File: src/rtl/ttt_pkg.sv
`timescale 1ns/1ps
`default_nettype none
// ============================================================================
// Module      : ttt_pkg
// Description : Shared types and constants for the tic-tac-toe controller.
//               Cell encoding, game FSM states, board geometry and a helper
//               that extracts one cell from the flat board vector.
// Revision    : 1.0 - initial release
// ============================================================================
package ttt_pkg;

  typedef logic [1:0] cell_t;

  localparam cell_t EMPTY  = 2'b00;
  localparam cell_t MARK_X = 2'b01;
  localparam cell_t MARK_O = 2'b10;

  typedef enum logic [1:0] {
    IDLE      = 2'd0,
    WAIT_MOVE = 2'd1,
    CHECK     = 2'd2,
    DONE      = 2'd3
  } game_state_t;

  localparam int NUM_CELLS = 9;
  localparam int BOARD_W   = 2 * NUM_CELLS;

  // Cell i lives at board[2i+1:2i], row-major.
  function automatic cell_t cell_at(input logic [BOARD_W-1:0] b, input int i);
    return b[2*i +: 2];
  endfunction

endpackage
`default_nettype wire

File: src/rtl/ttt_line_checker.sv
`timescale 1ns/1ps
`default_nettype none
// ============================================================================
// Module      : ttt_line_checker
// Description : Purely combinational scan of the 8 winning lines (3 rows,
//               3 columns, 2 diagonals) for three equal non-empty marks.
// Ports       : board    in  18  flat board, cell i at [2i+1:2i]
//               win      out  1  a completed line exists
//               win_mark out  2  mark on the completed line (EMPTY if none)
// Revision    : 1.0 - initial release
// ============================================================================
module ttt_line_checker
  import ttt_pkg::*;
(
  input  logic [BOARD_W-1:0] board,
  output logic               win,
  output cell_t              win_mark
);

  // Cell indices of each line: rows, columns, then the two diagonals.
  localparam logic [3:0] LINE_A [8] = '{4'd0, 4'd3, 4'd6, 4'd0, 4'd1, 4'd2, 4'd0, 4'd2};
  localparam logic [3:0] LINE_B [8] = '{4'd1, 4'd4, 4'd7, 4'd3, 4'd4, 4'd5, 4'd4, 4'd4};
  localparam logic [3:0] LINE_C [8] = '{4'd2, 4'd5, 4'd8, 4'd6, 4'd7, 4'd8, 4'd8, 4'd6};

  always_comb begin
    win      = 1'b0;
    win_mark = EMPTY;
    for (int l = 0; l < 8; l++) begin
      if (!win &&
          cell_at(board, int'(LINE_A[l])) != EMPTY &&
          cell_at(board, int'(LINE_A[l])) == cell_at(board, int'(LINE_B[l])) &&
          cell_at(board, int'(LINE_A[l])) == cell_at(board, int'(LINE_C[l]))) begin
        win      = 1'b1;
        win_mark = cell_at(board, int'(LINE_A[l]));
      end
    end
  end

endmodule
`default_nettype wire

File: src/rtl/ttt_game_controller.sv
`timescale 1ns/1ps
`default_nettype none
// ============================================================================
// Module      : ttt_game_controller
// Description : Two-player tic-tac-toe sequencer. Alternates X/O turns,
//               rejects illegal moves, auto-places on per-turn timeout into
//               the lowest free cell, and detects win or draw.
// Ports       : clk         in   1  system clock
//               rst_n       in   1  synchronous active-low reset
//               start       in   1  begin new game (IDLE or DONE only)
//               move_valid  in   1  single-cycle move strobe
//               move_idx    in   4  target cell 0..8, row-major
//               board       out 18  cell i at [2i+1:2i]; 00/01 X/10 O
//               turn        out  1  0 = X to move, 1 = O to move
//               illegal     out  1  one-cycle pulse, move rejected
//               timeout     out  1  one-cycle pulse, auto-placement done
//               game_over   out  1  high while in DONE
//               winner      out  2  01 X, 10 O, 00 draw/none
// Revision    : 1.0 - initial release
// ============================================================================
module ttt_game_controller
  import ttt_pkg::*;
#(
  parameter int TIMEOUT_CYCLES = 500_000_000,
  parameter int TW             = 29
) (
  input  logic               clk,
  input  logic               rst_n,
  input  logic               start,
  input  logic               move_valid,
  input  logic [3:0]         move_idx,
  output logic [BOARD_W-1:0] board,
  output logic               turn,
  output logic               illegal,
  output logic               timeout,
  output logic               game_over,
  output logic [1:0]         winner
);

  localparam logic [TW-1:0] TIMER_LAST = TW'(TIMEOUT_CYCLES - 1);
  localparam logic [3:0]    FULL_COUNT = 4'(NUM_CELLS);

  game_state_t        state, state_nx;
  logic [BOARD_W-1:0] board_nx;
  logic               turn_nx;
  logic               illegal_nx;
  logic               timeout_nx;
  cell_t              winner_nx;
  logic [TW-1:0]      timer, timer_nx;
  logic [3:0]         move_count, count_nx;

  logic               line_win;
  cell_t              line_mark;
  logic               cell_busy;
  logic               move_ok;
  logic               place_en;
  logic [3:0]         place_idx;
  logic [3:0]         free_idx;
  cell_t              mover_mark;

  // Priority encoder: lowest-index empty cell. Scanning downward lets the
  // last (lowest) hit win.
  function automatic logic [3:0] lowest_free(input logic [BOARD_W-1:0] b);
    logic [3:0] idx;
    idx = 4'd0;
    for (int i = NUM_CELLS - 1; i >= 0; i--) begin
      if (cell_at(b, i) == EMPTY) idx = 4'(i);
    end
    return idx;
  endfunction

  ttt_line_checker u_line_checker (
    .board    (board),
    .win      (line_win),
    .win_mark (line_mark)
  );

  // Occupancy of the strobed cell; indices above 8 never match here and are
  // rejected separately by the range check.
  always_comb begin
    cell_busy = 1'b0;
    for (int i = 0; i < NUM_CELLS; i++) begin
      if (move_idx == 4'(i)) cell_busy = (cell_at(board, i) != EMPTY);
    end
  end

  assign move_ok    = (move_idx < FULL_COUNT) && !cell_busy;
  assign mover_mark = turn ? MARK_O : MARK_X;
  assign free_idx   = lowest_free(board);
  assign game_over  = (state == DONE);

  always_ff @(posedge clk) begin
    if (!rst_n) begin
      state      <= IDLE;
      board      <= '0;
      turn       <= 1'b0;
      illegal    <= 1'b0;
      timeout    <= 1'b0;
      winner     <= EMPTY;
      timer      <= '0;
      move_count <= '0;
    end else begin
      state      <= state_nx;
      board      <= board_nx;
      turn       <= turn_nx;
      illegal    <= illegal_nx;
      timeout    <= timeout_nx;
      winner     <= winner_nx;
      timer      <= timer_nx;
      move_count <= count_nx;
    end
  end

  always_comb begin
    state_nx   = state;
    board_nx   = board;
    turn_nx    = turn;
    illegal_nx = 1'b0;
    timeout_nx = 1'b0;
    winner_nx  = winner;
    timer_nx   = timer;
    count_nx   = move_count;
    place_en   = 1'b0;
    place_idx  = 4'd0;

    case (state)
      IDLE: begin
        board_nx = '0;
        if (start) begin
          state_nx  = WAIT_MOVE;
          turn_nx   = 1'b0;
          timer_nx  = '0;
          count_nx  = '0;
          winner_nx = EMPTY;
        end
      end

      WAIT_MOVE: begin
        timer_nx = timer + TW'(1);
        if (move_valid && move_ok) begin
          // A legal strobe beats a coinciding timeout.
          place_en  = 1'b1;
          place_idx = move_idx;
        end else begin
          illegal_nx = move_valid;
          if (timer == TIMER_LAST) begin
            timeout_nx = 1'b1;
            place_en   = 1'b1;
            place_idx  = free_idx;
          end
        end
        if (place_en) begin
          count_nx = move_count + 4'd1;
          state_nx = CHECK;
        end
      end

      CHECK: begin
        if (line_win) begin
          state_nx  = DONE;
          winner_nx = line_mark;
        end else if (move_count == FULL_COUNT) begin
          state_nx  = DONE;
          winner_nx = EMPTY;
        end else begin
          state_nx = WAIT_MOVE;
          turn_nx  = ~turn;
          timer_nx = '0;
        end
      end

      DONE: begin
        if (start) begin
          state_nx  = WAIT_MOVE;
          board_nx  = '0;
          winner_nx = EMPTY;
          turn_nx   = 1'b0;
          timer_nx  = '0;
          count_nx  = '0;
        end
      end

      default: state_nx = IDLE;
    endcase

    if (place_en) begin
      for (int i = 0; i < NUM_CELLS; i++) begin
        if (place_idx == 4'(i)) board_nx[2*i +: 2] = mover_mark;
      end
    end
  end

endmodule
`default_nettype wire

File: config.mk
export PLATFORM = ihp-sg13g2
export DESIGN_NAME = ttt_game_controller
export DESIGN_NICKNAME = d
export VERILOG_FILES = /design/src/rtl/ttt_pkg.sv /design/src/rtl/ttt_line_checker.sv /design/src/rtl/ttt_game_controller.sv
export SDC_FILE = /design/constraint.sdc
export NUM_CORES = 1
export LEC_CHECK = 0
export ABC_AREA = 1
export BUFFER_PORTS_ARGS = -buffer_cell sg13g2_buf_2
export CAP_MARGIN = 0
export CORE_MARGIN = 35
export CORE_UTILIZATION = 49
export DETAILED_ROUTE_END_ITERATION = 6
export PLACE_DENSITY_LB_ADDON = 0.08
export SYNTH_ARGS = -nofsm -noshare
export SYNTH_HDL_FRONTEND = slang
export SYNTH_SLANG_ARGS = --single-unit
export TNS_END_PERCENT = 100
File: constraint.sdc
create_clock -name clk -period 3.65 [get_ports clk]
set_input_delay 0.1825 -clock clk [delete_from_list [all_inputs] [get_ports clk]]
set_output_delay 0.1825 -clock clk [all_outputs]
set_load 0.01 [all_outputs]
== Word level (Yosys, flattened, before mapping) ==
Cells that the tools add are included.
Operators by class
  multiplexer cells: 74
  reduce and logical (&&, ||, !) cells: 63
  magnitude comparators: 1
  bitwise gates (word level): 3
  equal/unequal tests: 42
  $add $sub $neg: 2
Operators with widths (number)
  2-to-1 mux 29 bit: 3
  case mux 29 bit (3 select lines): 1
  2-to-1 mux 4 bit: 14
  2-to-1 mux 2 bit: 25
  2-to-1 mux 18 bit: 2
  case mux 18 bit (2 select lines): 1
  equality test 2 bit: 16
  equality test 4 x 3 -> 1 bit (second input constant): 8
  adder 29 x 1 -> 29 bit (second input constant): 1
  equality test 29 bit (second input constant): 1
  logical AND 1 bit: 25
  2-to-1 mux 1 bit: 24
  nonzero test 2 bit: 11
  logical NOT 2 bit: 10
  equality test 4 x 2 -> 1 bit (second input constant): 4
  equality test 4 bit (second input constant): 3
  AND reduction 3 bit: 3
  equality test 4 x 1 -> 1 bit (second input constant): 2
  logical NOT 1 bit: 8
  logical NOT 4 bit: 2
  case mux 4 bit (2 select lines): 1
  inequality test 2 bit (second input constant): 3
  case mux 2 bit (3 select lines): 1
  adder 4 x 1 -> 4 bit (second input constant): 1
  other kinds (12): 15
Storage, ports and cells
  logic and storage cells: 193
  output and inout bits: 24
  input port bits: 8
  register bits: 58

== Depth between registers and ports, before layout ==
Gate-level depths: netlist (run 1).
  depth in word-level cells: 41
  gate-level depth with buffers: 16

== By module ==
From an unflattened synthesis (run 1), not the netlist that was laid out.
Second synthesis, totals
  cells, all modules: 550
  area total of the unflattened synthesis: 6863.8 um^2
By module, submodules not included
  ttt_game_controller: seq. area each 2841.4 um^2, cells an instance 443, area an instance 5925.8 um^2, times used 1
  ttt_line_checker: seq. area each 0.0 um^2, cells an instance 107, area an instance 938.0 um^2, times used 1

== Least setup slack after synthesis (run 1) ==
Ideal clock, no wire load.
  path type: register to register
  from: register board[0]
  to: register timer[4]
  path slack: 2166 ps
  stages on the path, launching flop included: 14
  setup time: 126 ps
  data arrival time: 1359 ps
  path through: dfrbpq_1 buf_16 inv_4 nand3_1 nand2_1 nand3_1 o21ai_1 nor3_2 nand4_1 a21oi_2 a21oi_2 inv_8 buf_16 nor3_2
Between the ends
  cells in the longest elaborated chain, start to end: 41
  elaborated cells between the ends (all ways): 47
  those cells by class: 7 x eq/ne; 8 x mux; 32 x reduce/logical
Ends and longest elaborated chain
  start: declaration: RTL line ttt_game_controller.sv:32  | output logic [BOARD_W-1:0] board,
  start signal: assignment: RTL line ttt_game_controller.sv:104  | board <= board_nx;
  equality test 2 bit or nonzero test 2 bit (tied branches): RTL line ttt_line_checker.sv:31, ttt_line_checker.sv:30
  logical AND 1 bit: RTL line ttt_line_checker.sv:30  | cell_at(board, int'(LINE_A[l])) != EMPTY &&
  logical AND 1 bit: RTL line ttt_line_checker.sv:31  | cell_at(board, int'(LINE_A[l])) == cell_at(board, int'(LINE_B[l])) &&
  2-to-1 mux 1 bit: RTL line ttt_line_checker.sv:29  | if (!win &&
  logical NOT 1 bit: RTL line ttt_line_checker.sv:29
  logical AND 1 bit: RTL line ttt_line_checker.sv:29
  logical AND 1 bit: RTL line ttt_line_checker.sv:30
  logical AND 1 bit: RTL line ttt_line_checker.sv:31
  [... 25 more ...]
  2-to-1 mux 1 bit *: RTL line ttt_line_checker.sv:29
  logical NOT 1 bit: RTL line ttt_line_checker.sv:29
  logical AND 1 bit: RTL line ttt_line_checker.sv:29
  logical AND 1 bit: RTL line ttt_line_checker.sv:30
  logical AND 1 bit: RTL line ttt_line_checker.sv:31
  2-to-1 mux 1 bit *: RTL line ttt_line_checker.sv:29
  inequality test 2 bit (no line) *
  AND reduction 3 bit (no line) *
  end signal: assignment: RTL line ttt_game_controller.sv:109  | timer <= timer_nx;
  end: declaration: RTL line ttt_game_controller.sv:49  | logic [TW-1:0] timer, timer_nx;
Every way passes the cells marked *; elsewhere a longest branch is shown, timed or not.
A chain may end at the register's enable or synchronous reset.

== Worst setup path in the final report (run 1) ==
  from: register board[0]
  to: register timer[18]
The elaborated chain is that of the path after synthesis.

==> results of run 1 <==
## metal layers
metal	GRT usage [%]	wire (µm)	vias to the layer above
Metal4	0.230	700	0
Metal2	13.8	7500	1645
Metal3	8.36	5890	110
Metal1	-	-	1910
Metal5	0	0	-
## power groups by stage
stage	Combinational (µW)	Sequential, µW	Clock [µW]
5_1_grt	163	885	568
6_report	144	884	527
3_3_place_gp	143	892	0
4_1_cts	144	884	537
3_5_place_dp	143	893	0
2_1_floorplan	110	891	0
## worst max-delay path: cells and delay by family, from the launching register on
family / cells / cell delay [ns]
simple gates: 8 / 0.86
buf+inv: 4 / 0.52
compound gates: 3 / 0.28
flops: 1 / 0.22
## layout make-up
type	instances	area (µm²)
clock buffers	17	392
clock inverters	6	32.7
fillers	779	5540
inverters	73	434
multi-input cells	365	3260
flip-flops and latches	58	2840
tie cells	58	421
repair buffers	50	419
## synthesized netlist by cell type (4+ instances only)
cell	instances	share of area (%)
inv_1	65	5.2
o21ai_1	35	4.7
buf_1	7	0.75
nor3_2	13	3.1
nand3_1	45	6.0
a22oi_1	12	1.9
nand2_1	82	8.7
nor3_1	16	2.1
nor4_1	7	1.1
nand4_1	9	1.4
nor2_1	70	7.5
dfrbpq_1	58	42
nor2b_1	9	1.2
a21oi_1	39	5.2
nand2_2	8	1.3
inv_2	4	0.43
buf_4	6	1.3
## per-stage QoR
stage | hold slack (ns) | std cells | total power, µW | setup WS (ns) | instance area [µm²]
5_1_grt | 0.0144 | 627 | 1610 | 1.44 | 7800
4_1_cts | 0.0186 | 627 | 1560 | 1.65 | 7800
2_1_floorplan | 0.265 | 572 | 1000 | 2.17 | 7220
3_5_place_dp | 0.296 | 604 | 1040 | 1.67 | 7370
6_report | 0.0309 | 627 | 1550 | 1.64 | 7800
3_3_place_gp | 0.282 | 604 | 1030 | 1.79 | 7370
## placed cells by master (no fill, tap or decap), types with 2 or more instances in the layout
cell type   n
inv_4       3
and2_1      3
buf_1      19
a21o_1      2
nand4_1     9
nand3_1    45
o21ai_1    35
nor3_1     16
a21oi_2     2
nor4_1      7
a221oi_1    2
inv_2       4
dfrbpq_1   58
nor2_1     70
inv_1      71
buf_2      31
nor2b_1     9
nand2b_1    2
tiehi      58
a21oi_1    39
nor2_2      2
buf_8      16
nand3b_1    3
a22oi_1    12
nor3_2     13
nand2_2     8
nand2_1    82
## registers in the layout (all words and copies together), names as in the netlist
name        count
timer          29
move_count      4
board          18
illegal         1
turn            1
state           2
timeout         1
winner          2
## cells by family after synthesis
logic type / synth area share, %
flops: 41.7
xor+xnor: 0.213
compound gates: 13.0
simple gates: 34.6
buf+inv: 10.3
other cells: 0.107
## worst min-delay path by stage
stage | startpoint | endpoint | depth (start not counted)
floorplan | timer[7]$_SDFFE_PN0P_ | timer[7]$_SDFFE_PN0P_ | 2
global placement | timer[7]$_SDFFE_PN0P_ | timer[7]$_SDFFE_PN0P_ | 2
detailed placement | timer[6]$_SDFFE_PN0P_ | timer[6]$_SDFFE_PN0P_ | 2
CTS | move_valid | illegal$_SDFF_PP0_ | 3
global route | move_valid | illegal$_SDFF_PP0_ | 3
finish | move_valid | illegal$_SDFF_PP0_ | 3
==> flow_summary_export.csv, run 1 <==
group,metric,value,unit
timing,fmax,0.497,GHz
critical_path,slowest_delay,0.22,ns
global_routing,grt_usage,5.45,%
die,die_h,188,µm
power,p_sw,307,µW
routing,wirelength,14.1,mm
clocking,cts_resized,0,
run_status,violations,"fanout limit",
power,seq_power_share,56.9,%
placed_design,place_congestion,0.530,
timing,max_slew_margin,86.5,%
critical_path,required,3.85,ns
global_routing,antenna_found_initial,0,
timing,finalCritPeriodShare,55.1,%
die,die-width,188,µm
clocking,cts_made_buffers,17,
layout,fin_nets,631,
critical_path,criticalPathCategory,"reg -> reg",
routing,drt_iter0_drc,220,
synth,synth-seq-cells,58,
clocking,cts-root-buf,"buf_4",
synth,syn_avg_cell_area,13.2,µm²
timing,rsz0062_at_grt,"no",
clocking,cts.sinks,58,
critical_path,worstReg2RegStart,"board[0]$_SDFF_PN0_",
routing,drc,0,
clocking,clock_path_buffers,2,
flow_run,maxCapViolations,0,
clocking,cts_setup_buffers,0,
global_routing,grt_max_degree,17,
min_path,hold_class,"in -> reg",
run_status,status,"complete, but fails checks",
critical_path,critPathCapture,"timer[18]$_SDFFE_PN0P_",
critical_path,crit_top_cell,"buf_1",
die,die_area,0.0353,mm²
timing,setup_viol_count_final,0,
synth,synth_warnings,1,
timing,tightest_slew,0.337,ns
critical_path,startpoint_type,"register",
power,p_leak,0.370,µW
placed_design,place_hpwl,11.1,mm
clocking,cts_tree,"built",
critical_path,crit_slowest_cell,"dfrbpq_1",
die,rows,30,
global_routing,grt_pass1_vias,3656,
critical_path,reg2reg_depth,15,
clocking,clkLatencyLatePin,0.33,ns
layout,drive_gt1_share,13.2,%
timing,fin_setup_tns,0,ns
timing,hold_viol,0,
routing,via_per_inst,5.85,
layout,post-route-util,58.5,%
layout,antenna_cells,0,
synth,synthCells,515,
critical_path,worstReg2RegEnd,"timer[18]$_SDFFE_PN0P_",
routing,first_pass_iters,4,
power,irDropWorstVdd,2770,µV
critical_path,worstPathArrival,2.21,ns
synth,synth_area,0.00681,mm²
critical_path,cp_max_fo,8,
global_routing,overflow,0,
critical_path,startpoint,"board[0]$_SDFF_PN0_",
die,n_tap_cell,0,
clocking,clkSlewWorstSetupHoldPaths,0.03,ns
power,power_density,199,mW/mm²
power,power_frac_clock,33.9,%
critical_path,reg2reg_slack,1.64,ns
timing,drv_slew,0,
die,core,0.0133,mm²
placed_design,numPortBuffers,31,
routing,wl_per_cell,22.5,µm
synth,ys.flop_type,"dfrbpq_1",
clocking,h-tree-depth,4,
die,ioPinCount,32,
critical_path,crit_path_end_kind,"register",
routing,vias,3665,
routing,ant_nets,0,
synth,yosysSeqAreaShare,41.7,%
power,internal_power,1250,µW
timing,final.setup_skew,0.00893,ns
layout,area_growth,14.5,%
clocking,cts_hold_buffers,0,
power,p_comb_share,9.2,%
global_routing,grt_pass1_wl,22.8,mm
synth,synth.distinct_cells,34,
timing,finalCriticalPeriod,2.01,ns
die,start_util,51.1,%
critical_path,path_cells,"buf_1 > inv_4 > nand3_1 > nand2_1 > nand3_1 > o21ai_1 > nor3_2 > nand4_1 > nand2_1 > nand2_2 > buf_1 > buf_1 > nor2_1 > o21ai_1 > a21oi_1",
power,switching_share,19.7,%
timing,fanout_violations,1,
No activity file was read; power rests on OpenSTA's default activity.
==> run 2, diff against run 1 <==
Clock period 3.65 ns to 1.8 ns, I/O delays scaled along.
==> flow_summary_export.csv, run 2 (synthesis gave the netlist of run 1 again) <==
group,metric,value,unit
global_routing,antenna_found_initial,0,
clocking,cts-root-buf,"buf_4",
layout,reg.largest.list,"timer x29, board x18, move_count x4",
routing,first_pass_iters,4,
die,die_area,0.0353,mm²
critical_path,startpoint,"board[9]$_SDFF_PN0_",
timing,final.setup_skew,0.00854,ns
critical_path,required,2.00,ns
global_routing,grt_usage,5.28,%
layout,final_common_cell,"nand2_1",
global_routing,grt_pass1_wl,22.2,mm
routing,ant_nets,0,
layout,area_growth,21.4,%
flow_run,maxCapViolations,0,
power,p_leak,0.350,µW
critical_path,worstPathArrival,1.87,ns
layout,max_flop_register,"timer",
timing,fanout_violations,1,
routing,drt_iter0_drc,209,
run_status,violations,"fanout limit",
power,power_density,387,mW/mm²
global_routing,overflow,0,
critical_path,startpoint_type,"register",
clocking,clkLatencyLatePin,0.33,ns
power,irDropWorstVdd,4880,µV
die,ioPinCount,32,
critical_path,crit_path_end_kind,"register",
placed_design,place_area,0.00758,mm²
critical_path,criticalPathCategory,"reg -> reg",
layout,largest_reg_flops,29,
timing,finalCritPeriodShare,92.8,%
clocking,cts_tree,"built",
timing,rsz0062_at_grt,"yes",
die,rows,30,
timing,hold_viol,0,
timing,max_slew_margin,89.3,%
placed_design,place_hpwl,11.3,mm
power,p_total,3200,µW
routing,vias,3776,
global_routing,grt_max_degree,17,
routing,wl_per_cell,21.1,µm
routing,wirelength,14.2,mm
timing,drv_slew,0,
layout,finalInstanceArea,0.00827,mm²
layout,mostFrequentLayoutCells,"nand2_1 (80), inv_1 (71), nor2_1 (58), tiehi (58)",
routing,via_per_inst,5.62,
critical_path,worstReg2RegStart,"board[9]$_SDFF_PN0_",
global_routing,grt_pass1_vias,3671,
die,die_h,188,µm
die,n_tap_cell,0,
timing,hold_ws,0.0344,ns
min_path,hold_class,"in -> reg",
routing,drc,0,
timing,finalCriticalPeriod,1.67,ns
clocking,clock_path_buffers,2,
clocking,h-tree-depth,4,
clocking,cts.sinks,58,
critical_path,crit_slowest_cell,"dfrbpq_1",
timing,fmax,0.598,GHz
min_path,hp-start,"rst_n",
placed_design,place_congestion,0.538,
layout,drive_gt1_share,16.8,%
die,start_util,51.1,%
timing,fin_setup_tns,0,ns
placed_design,numPortBuffers,31,
run_status,status,"complete, but fails checks",
critical_path,path_cells,"nor4_1 > nor2_1 > o21ai_1 > nor3_2 > nand4_1 > buf_1 > buf_1 > a21oi_2 > buf_2 > nand4_1 > a21oi_1",
die,die-width,188,µm
critical_path,slowest_delay,0.29,ns
clocking,cts_made_buffers,17,
layout,antenna_cells,0,
timing,tightest_slew,0.269,ns
timing,setup_viol_count_final,0,
clocking,clkSlewWorstSetupHoldPaths,0.03,ns
critical_path,cp_max_fo,7,
layout,fin_nets,676,
die,core,0.0133,mm²
-- run 2: critical path, delay by kind of cell (launching register included) --
| family | cells | cell delay [ns] |
|---|---|---|
| compound gates | 3 | 0.28 |
| buf+inv | 3 | 0.32 |
| flops | 1 | 0.29 |
| simple gates | 5 | 0.65 |
-- run 2: timing repair --
action                     in CTS  in global routing
hold buffers                    1                  0
hold endpoints to repair        1                  0
resized for setup               0                 25
setup endpoints to repair       0                 31
setup buffers                   0                 18
-- run 2: per-stage QoR --
| stage | worst slack, ns | util (%) | cells |
|---|---|---|---|
| after floorplan | 0.316 | - | 572 |
| after global placement | 0.0923 | 56.9 | 630 |
| after detailed placement | 0.0995 | 56.9 | 630 |
| after CTS | 0.0779 | 60.2 | 654 |
| after global routing | -0.0394 | 62.0 | 672 |
| final | 0.129 | 62.0 | 672 |
-- run 2: path summary, 6_finish.rpt --
check                                               to  slack, ns  depth (start not counted)
worst max-delay path            timer[28]$_SDFFE_PN0P_       0.13                         11
worst min-delay path              board[17]$_SDFF_PN0_       0.03                          3
worst max register to register  timer[28]$_SDFFE_PN0P_       0.13                         11
worst min register to register   timer[7]$_SDFFE_PN0P_       0.29                          2
-- run 2: where the power goes --
| group | internal [µW] | switching, µW |
|---|---|---|
| registers | 1780 | 14.8 |
| logic | 109 | 232 |
| clock network | 678 | 387 |
-- run 2: cell type report --
cell class                      instances  area (µm²)
Clock inverter                          6        32.7
Fill cell                             739        5070
Tie cell                               58         421
Inverter                               73         437
Multi-Input combinational cell        365        3330
Clock buffer                           17         392
Timing Repair Buffer                   95         802
Sequential cell                        58        2850
-- run 2: layer usage --
metal	wire [µm]	vias up	GRT usage, %	part of all wire, %
Metal1	-	1998	-	-
Metal4	599	0	0.0485	4.2
Metal5	0	-	0	0
Metal3	5980	101	8.45	42
Metal2	7590	1677	13.1	54
==> run 3, diff against run 2 <==
Settings changed: CORE_MARGIN 35 to 20, CTS_BUF_LIST set to sg13g2_buf_4 sg13g2_buf_8 sg13g2_buf_16.
==> flow_summary_export.csv, run 3 (synthesis gave the netlist of run 1 again) <==
group,metric,value,unit
run_status,status,"complete, but fails checks",
run_status,violations,"fanout limit",
layout,drive_gt1_share,17.0,%
min_path,worst_hold_path.num_cells,7,
die,die_h,158,µm
clocking,clock_path_buffers,2,
min_path,hp-start,"move_idx[3]",
clocking,cts_tree,"built",
global_routing,grt_busiest_layer,"Metal2",
critical_path,worstReg2RegStart,"board[0]$_SDFF_PN0_",
die,rows,30,
timing,setup_viol_count_final,0,
die,ioPinCount,32,
global_routing,grt_max_degree,17,
layout,largest_reg_flops,29,
power,p_comb_share,8.3,%
layout,finalInstanceArea,0.00857,mm²
power,switching_share,18.7,%
clocking,clkLatencyLatePin,0.46,ns
routing,first_pass_iters,4,
min_path,holdPathEnd,"board[16]$_SDFF_PN0_",
timing,hold_viol,0,
clocking,clkSlewWorstSetupHoldPaths,0.03,ns
critical_path,crit_path_end_kind,"register",
layout,mostFrequentLayoutCells,"nand2_1 (77), inv_1 (71), nor2_1 (65), tiehi (58)",
timing,fmax,0.601,GHz
global_routing,metal2_usage,21.5,%
critical_path,required,2.12,ns
clocking,cts-root-buf,"buf_4",
timing,max_slew_margin,87.0,%
critical_path,crit_slowest_cell,"o21ai_1",
layout,area_growth,25.8,%
global_routing,metal3_usage,11.6,%
global_routing,grt_pass1_vias,3754,
layout,max_flop_register,"timer",
timing,finalCriticalPeriod,1.66,ns
critical_path,criticalPathCategory,"reg -> reg",
critical_path,startpoint_type,"register",
die,die_area,0.0249,mm²
critical_path,worstReg2RegEnd,"board[6]$_SDFF_PN0_",
clocking,cts_made_buffers,17,
critical_path,reg2reg_depth,12,
power,power_density,466,mW/mm²
timing,tightest_slew,0.325,ns
critical_path,critical_path.top_delay_family,"simple AND/OR/NAND/NOR gates",
placed_design,place_congestion,0.556,
routing,wirelength,14.1,mm
min_path,hold_class,"in -> reg",
layout,final_common_cell,"nand2_1",
power,p_total,3990,µW
clocking,h-tree-depth,4,
critical_path,crit_cells,12,
routing,wl_per_cell,21.1,µm
layout,instances_no_fill,666,
layout,fin_nets,670,
die,die-width,158,µm
routing,drt_iter0_drc,181,
power,p_sw,746,µW
clocking,cts.sinks,58,
placed_design,place_hpwl,10.9,mm
placed_design,numPortBuffers,31,
timing,drv_slew,0,
critical_path,path_cells,"buf_1 > nor2_2 > inv_1 > a21oi_1 > nand3_1 > nand3b_1 > nand2_2 > o21ai_1 > nand3_1 > nor2_1 > nand2_1 > a21oi_1",
global_routing,grt_usage,8.04,%
critical_path,cp_max_fo,7,
placed_design,place_area,0.00757,mm²
power,irDropWorstVdd,6670,µV
global_routing,grt_pass1_wl,22.7,mm
power,seq_power_share,44.9,%
die,core,0.0133,mm²
critical_path,reg2reg_slack,0.14,ns
timing,final.setup_skew,0.0101,ns
global_routing,use_metal4,0.242,%
timing,hold_ws,0.0562,ns
flow_run,maxCapViolations,0,
critical_path,worstPathArrival,1.99,ns
routing,ant_nets,0,
layout,reg.largest.list,"timer x29, board x18, move_count x4",
timing,finalCritPeriodShare,92.4,%
power,internal_power,3240,µW
critical_path,cp_num_buf_inv,2,
routing,drc,0,
timing,fanout_violations,1,
critical_path,startpoint,"board[0]$_SDFF_PN0_",
placed_design,dp_cells,627,
critical_path,slowest_delay,0.26,ns
routing,via_per_inst,5.73,
routing,vias,3817,
power,p_leak,0.341,µW
global_routing,antenna_found_initial,0,
die,start_util,51.1,%
power,power_frac_clock,46.8,%
layout,antenna_cells,0,
die,n_tap_cell,0,
global_routing,overflow,0,
run 3: cell types whose count changed in the layout (fill, tap and decap cells not counted), sizes merged:
cell / change
buf: -8
dlygate4sd3: +2
run 3: layout make-up:
class / count / area [µm²]
Timing Repair Buffer: 89 / 767
Sequential cell: 58 / 2860
Multi-Input combinational cell: 365 / 3310
Inverter: 73 / 437
Clock buffer: 17 / 740
Tie cell: 58 / 421
Fill cell: 723 / 4770
Clock inverter: 6 / 32.7
run 3: layer usage:
layer,share of wire (%),wire length (µm),vias to the layer above
Metal1,-,-,1986
Metal2,55,7770,1699
Metal3,39,5420,126
Metal4,5.8,820,6
Metal5,0.47,66,-
run 3: per-stage QoR:
stage	TNS [ns]	setup slack, ns	utilization (%)
floorplan	0	0.316	-
global placement	0	0.0619	56.8
detailed placement	0	0.0640	56.8
CTS	0	0.0339	62.9
global route	-0.00257	-0.00257	64.3
finish	0	0.137	64.3
run 3: power by group through the flow:
stage | combinational, µW | clock, µW | sequential [µW]
2_1_floorplan | 222 | 0 | 1810
3_3_place_gp | 306 | 0 | 1810
3_5_place_dp | 308 | 0 | 1810
4_1_cts | 314 | 1890 | 1790
5_1_grt | 372 | 1950 | 1790
6_report | 332 | 1870 | 1790
run 3: repair_timing:
| item | CTS | global route |
|---|---|---|
| hold buffers | 3 | 0 |
| setup endpoints to repair | 0 | 36 |
| endpoints found under the hold margin | 12 | 0 |
| gates resized for setup | 0 | 26 |
| setup buffers | 0 | 13 |
run 3: worst max-delay path by stage:
stage / endpoint / slack [ns]
final: board[6]$_SDFF_PN0_ / 0.14
after global routing: board[7]$_SDFF_PN0_ / -0.003
after CTS: board[11]$_SDFF_PN0_ / 0.03
after detailed placement: board[1]$_SDFF_PN0_ / 0.06
after global placement: board[11]$_SDFF_PN0_ / 0.06
after floorplan: timer[4]$_SDFFE_PN0P_ / 0.32
run 3: worst reg2reg max path: cells and delay by family, from the launching register on:
| kind | cells | stage delay (ns) |
|---|---|---|
| buf+inv | 2 | 0.17 |
| flops | 1 | 0.23 |
| simple gates | 7 | 0.71 |
| compound gates | 3 | 0.41 |
